`config.mk`:
```
export PLATFORM = asap7
export DESIGN_NAME = cla_adder_arbiter
export DESIGN_NICKNAME = d
export VERILOG_FILES = /design/src/rtl/cla_adder_arbiter.sv
export SDC_FILE = /design/constraint.sdc
export NUM_CORES = 1
export LEC_CHECK = 0
export BUFFER_PORTS_ARGS = -buffer_cell BUFx2_ASAP7_75t_R
export CAP_MARGIN = 20
export CORE_MARGIN = 0.75
export CORE_UTILIZATION = 45
export CORNER = BC
export DETAILED_ROUTE_END_ITERATION = 8
export GPL_TIMING_DRIVEN = 0
export PLACE_DENSITY_LB_ADDON = 0.2
export SYNTH_ARGS = -nofsm -noshare
export SYNTH_HDL_FRONTEND = slang
export SYNTH_SLANG_ARGS = --single-unit
```
`constraint.sdc`:
```
# times in ps, capacitances in fF
create_clock -name clk -period 170 [get_ports clk]
set_input_delay 34 -clock clk [delete_from_list [all_inputs] [get_ports clk]]
set_output_delay 34 -clock clk [all_outputs]
set_load 2 [all_outputs]
```
`src/rtl/cla_adder_arbiter.sv`:
```
`timescale 1ns/1ps
// -----------------------------------------------------------------------------
// cla_adder_arbiter
//
// Purpose:
//   Shares one external, decomposed CLA adder between two requesters. Grants
//   are round-robin and only one operation is in flight at a time. Accepted
//   operands are registered onto the adder inputs and held for LAT cycles.
//   The adder sum is then captured and returned together with the ID of the
//   requester that issued it.
//
// Parameters:
//   NBIT  operand width; the sum is NBIT+1 bits and its MSB is the carry out
//   LAT   cycles from operand launch to sampling add_s (1..15)
//
// Ports:
//   clk                      rising-edge clock
//   rst                      synchronous reset, active-high
//   req0_valid / req0_ready  requester 0 handshake (ready only in IDLE)
//   req0_a, req0_b, req0_cin requester 0 operands
//   req1_*                   same set for requester 1
//   add_a, add_b, add_cin    registered operands to the shared adder
//   add_s                    sum from the shared adder
//   res_valid / res_ready    result handshake
//   res_id                   requester that issued the result
//   res_sum                  captured sum
//   err                      sticky self-check error
//
// Optional feature:
//   CLA_ARB_CHECK_EN defined   -> at the capture edge, add_s is compared with a
//                                 behavioural sum. A mismatch sets err until rst.
//   CLA_ARB_CHECK_EN undefined -> no comparator is built and err is tied to 0.
// -----------------------------------------------------------------------------
module cla_adder_arbiter #(
  parameter int NBIT = 7,
  parameter int LAT  = 1
) (
  input  logic            clk,
  input  logic            rst,
  input  logic            req0_valid,
  output logic            req0_ready,
  input  logic [NBIT-1:0] req0_a,
  input  logic [NBIT-1:0] req0_b,
  input  logic            req0_cin,
  input  logic            req1_valid,
  output logic            req1_ready,
  input  logic [NBIT-1:0] req1_a,
  input  logic [NBIT-1:0] req1_b,
  input  logic            req1_cin,
  output logic [NBIT-1:0] add_a,
  output logic [NBIT-1:0] add_b,
  output logic            add_cin,
  input  logic [NBIT:0]   add_s,
  output logic            res_valid,
  input  logic            res_ready,
  output logic            res_id,
  output logic [NBIT:0]   res_sum,
  output logic            err
);

  typedef enum logic [1:0] {
    IDLE = 2'd0,
    WAIT = 2'd1,
    HOLD = 2'd2
  } state_t;

  localparam logic [3:0] LAT_CNT = 4'(LAT);

  state_t          state_reg;
  logic [3:0]      cnt_reg;
  logic            prio_reg;
  logic            id_reg;
  logic [NBIT-1:0] add_a_reg;
  logic [NBIT-1:0] add_b_reg;
  logic            add_cin_reg;
  logic            res_valid_reg;
  logic            res_id_reg;
  logic [NBIT:0]   res_sum_reg;

  // Requester ports are gathered into indexed vectors so that the grant and
  // the operand mux do not need to be written out once per requester.
  logic [1:0]      req_valid;
  logic [1:0]      req_ready;
  logic [NBIT-1:0] req_a   [2];
  logic [NBIT-1:0] req_b   [2];
  logic [1:0]      req_cin;

  assign req_valid  = {req1_valid, req0_valid};
  assign req_a[0]   = req0_a;
  assign req_a[1]   = req1_a;
  assign req_b[0]   = req0_b;
  assign req_b[1]   = req1_b;
  assign req_cin    = {req1_cin, req0_cin};
  assign req0_ready = req_ready[0];
  assign req1_ready = req_ready[1];

  // When both requesters are valid, prio breaks the tie. Otherwise the single
  // valid requester wins. grant_id is only meaningful while grant_any is set.
  logic grant_any;
  logic grant_id;
  logic transfer;

  assign grant_any = |req_valid;
  assign grant_id  = (&req_valid) ? prio_reg : req_valid[1];

  genvar gi;
  generate
    for (gi = 0; gi < 2; gi++) begin : g_ready
      // Ready is gated by rst so that no handshake can complete while the
      // block is being reset.
      assign req_ready[gi] = (state_reg == IDLE) && !rst && grant_any &&
                             (grant_id == 1'(gi));
    end
  endgenerate

  assign transfer = |(req_valid & req_ready);

  always_ff @(posedge clk) begin
    if (rst) begin
      state_reg     <= IDLE;
      cnt_reg       <= '0;
      prio_reg      <= 1'b0;
      id_reg        <= 1'b0;
      add_a_reg     <= '0;
      add_b_reg     <= '0;
      add_cin_reg   <= 1'b0;
      res_valid_reg <= 1'b0;
      res_id_reg    <= 1'b0;
      res_sum_reg   <= '0;
    end else begin
      case (state_reg)
        IDLE: begin
          if (transfer) begin
            add_a_reg   <= req_a[grant_id];
            add_b_reg   <= req_b[grant_id];
            add_cin_reg <= req_cin[grant_id];
            id_reg      <= grant_id;
            cnt_reg     <= LAT_CNT;
            prio_reg    <= ~grant_id;
            state_reg   <= WAIT;
          end
        end
        WAIT: begin
          // add_* are left untouched, so the adder sees stable operands
          // for the whole countdown.
          cnt_reg <= cnt_reg - 4'd1;
          if (cnt_reg == 4'd1) begin
            res_sum_reg   <= add_s;
            res_id_reg    <= id_reg;
            res_valid_reg <= 1'b1;
            state_reg     <= HOLD;
          end
        end
        HOLD: begin
          if (res_ready) begin
            res_valid_reg <= 1'b0;
            state_reg     <= IDLE;
          end
        end
        default: state_reg <= IDLE;
      endcase
    end
  end

  assign add_a     = add_a_reg;
  assign add_b     = add_b_reg;
  assign add_cin   = add_cin_reg;
  assign res_valid = res_valid_reg;
  assign res_id    = res_id_reg;
  assign res_sum   = res_sum_reg;

`ifdef CLA_ARB_CHECK_EN
  // The reference sum uses the held operands. It is evaluated only on the
  // edge where add_s is captured, because add_s is not meaningful elsewhere.
  logic [NBIT:0] ref_sum;
  logic          err_reg;

  assign ref_sum = {1'b0, add_a_reg} + {1'b0, add_b_reg} +
                   {{NBIT{1'b0}}, add_cin_reg};

  always_ff @(posedge clk) begin
    if (rst) begin
      err_reg <= 1'b0;
    end else if ((state_reg == WAIT) && (cnt_reg == 4'd1) && (add_s != ref_sum)) begin
      err_reg <= 1'b1;
    end
  end

  assign err = err_reg;
`else
  assign err = 1'b0;
`endif

endmodule

```
==> out/metrics.csv <==
metric,value,unit
status,finished with violations,
failed_checks,negative setup slack,
fin_skew,2.68,ps
leakagePower,0.0179,uW
grt_pass1_vias,1940,
drt_iter0_drc,58,
synth_cell_types,24,
critical_path.max_fanout,4,
rrSetupSlack,-4,ps
cts-root-buf,BUFx2,
drcViolationCount,0,
synthArstFlopShare,0,%
dp_slack,-16.4,ps
power.density,31800,nW/um2
ios,71,
cts_sinks,33,
syn_area_per_cell,0.132,um2
drv_cap,0,
setup.worst_path.start_class,flip-flop,
rsz0062_at_grt,true,
crit_family,flip-flops,
viasPerCell,6.17,
dr_total_vias,1951,
ir_drop,9310,uV
fin_total_pwr,1020,uW
worst_pin_slew,46.0,ps
grt-ovfl-total,0,
place_congestion,0.522,
yosysSeqAreaShare,39.8,%
worstSetupPathType,flip-flop to primary output,
synth_flop_cell,DFFHQNx1,
dpl.cell_count,303,
drtAntennaViolNets,0,
fp.dieH,8.83,um
die_area,78.0,um2
rows,26,
synth_nets,226,
cts_buffer_depth,2,
hold_viol,0,
fin_crit_sh,104,%
diodes,0,
synth_top_area_share,39.8,%
cp.required,136,ps
layout_setup_ws,-6.42,ps
ys_seq_elements,33,
start_util,47.3,%
finalWorstPathRequiredPeriod,176,ps
cp.arrival,142,ps
path_buf_inv,1,
largest_reg_flops,8,
ys_top_cells_by_count,"33 x DFFHQNx1, 33 x INVx1, 22 x AOI211x1",
die_x,8.83,um
nets,306,
ys.warnings.count,1,
dp_hpwl,383,um
syn-cell-area,24.2,um2
grt_max_degree,17,
clkTransAtPathRegs,22,ps
drt-total-wl,491,um
hold_path_class,input port to flip-flop,
synthToLayoutAreaGrowth,32.7,%
grt_use_total,7.98,%
fmax,5670,MHz
drv_slew,0,
dr.pass1.iters,2,
cp_slowest_stage_delay,49,ps
synth.area.top_cells,"DFFHQNx1 40%, AOI211x1 16%, OA21x2 7.2%",
core_area,51.2,um2
path_cells,NAND2x2 -> NOR2x2 -> AND2x2 -> BUFx3,
cts-buffers-inserted,5,
instances_no_fill,316,
cts-htree-levels,2,
cts_tree,built,
fill_cells,302,
yosysTopAreaCell,DFFHQNx1,
io_buffers,68,
maxSlewHeadroom,85.6,%
slowest_stage,DFFHQNx2,
setup_violations,8,
netlist_instances,183,
wl_per_cell,1.55,um
critPathCaptureType,primary output,
drive_gt1_share,51.1,%
grt_pass1_wl,803,um
clock_latency,36,ps
## final cells by class
cell class                 instances  area, um2  area share (%)
clock buffer                       8      0.583            1.82
tie                                1     0.0437           0.136
sequential                        33       9.65            30.1
tap                               52       1.52            4.73
inverter                          34       1.50            4.68
buffer                            11       1.09            3.41
timing repair buffer              75       5.60            17.4
multi-input combinational        102       12.1            37.7
## layout by cell type, fill, tap and decap left out, drive strengths merged, types with 4 or more instances in the layout
| master | n |
|---|---|
| AND2 | 4 |
| OR3 | 5 |
| OA21 | 17 |
| OA211 | 12 |
| NOR2 | 4 |
| AOI211 | 22 |
| BUF | 94 |
| NAND2 | 16 |
| DFFHQN | 33 |
| AO32 | 6 |
| INV | 34 |
| AND3 | 7 |
## cell families (layout without fill, tap and decap cells)
group           count (synthesis)  count (layout)  synth area share (%)
flops                          33              33                  39.8
other cells                     1               1                 0.181
compound gates                 63              63                  34.8
simple gates                   39              39                  14.5
buf+inv                        47             128                  10.7
## repair_timing
item,4_1_cts,5_1_grt
setup endpoints to repair,11,19
gates cloned,1,1
pin swaps,4,1
endpoints found under the hold margin,0,0
setup buffers,5,0
hold buffers,0,0
resized for setup,10,4
## final timing paths
check / to / cells after the start / start
worst max-delay path: req1_ready / 4 / state_reg[1]
worst min-delay path: add_b[0] / 2 / rst
worst max register to register: res_valid / 6 / state_reg[1]
worst min register to register: add_b[1] / 1 / add_b[1]
## where the power goes
group	switching, uW	total [uW]	internal [uW]
logic	211	426	215
registers	46.2	439	393
clock network	94.2	156	62.0
## per-layer routing
metal  routed length (um)  global-route usage [%]
M2                    192                    16.8
M3                    224                    15.3
M4                     36                    3.36
M5                     37                    3.58
M6                      0                       0
M7                      0                       0
## through the flow
stage | setup TNS (ps) | util [%] | hold WS (ps) | area [um2]
3_5_place_dp | -50.8 | 59.9 | 40.1 | 30.7
4_1_cts | -20.9 | 62.3 | 9.34 | 31.9
5_1_grt | -67.1 | 62.7 | 8.98 | 32.1
3_3_place_gp | -45.2 | 59.9 | 40.2 | 30.7
2_1_floorplan | 0 | - | 39.0 | 24.2
6_report | -23.6 | 62.7 | 10.1 | 32.1
Note: power is estimated with default switching activity, not from simulation.
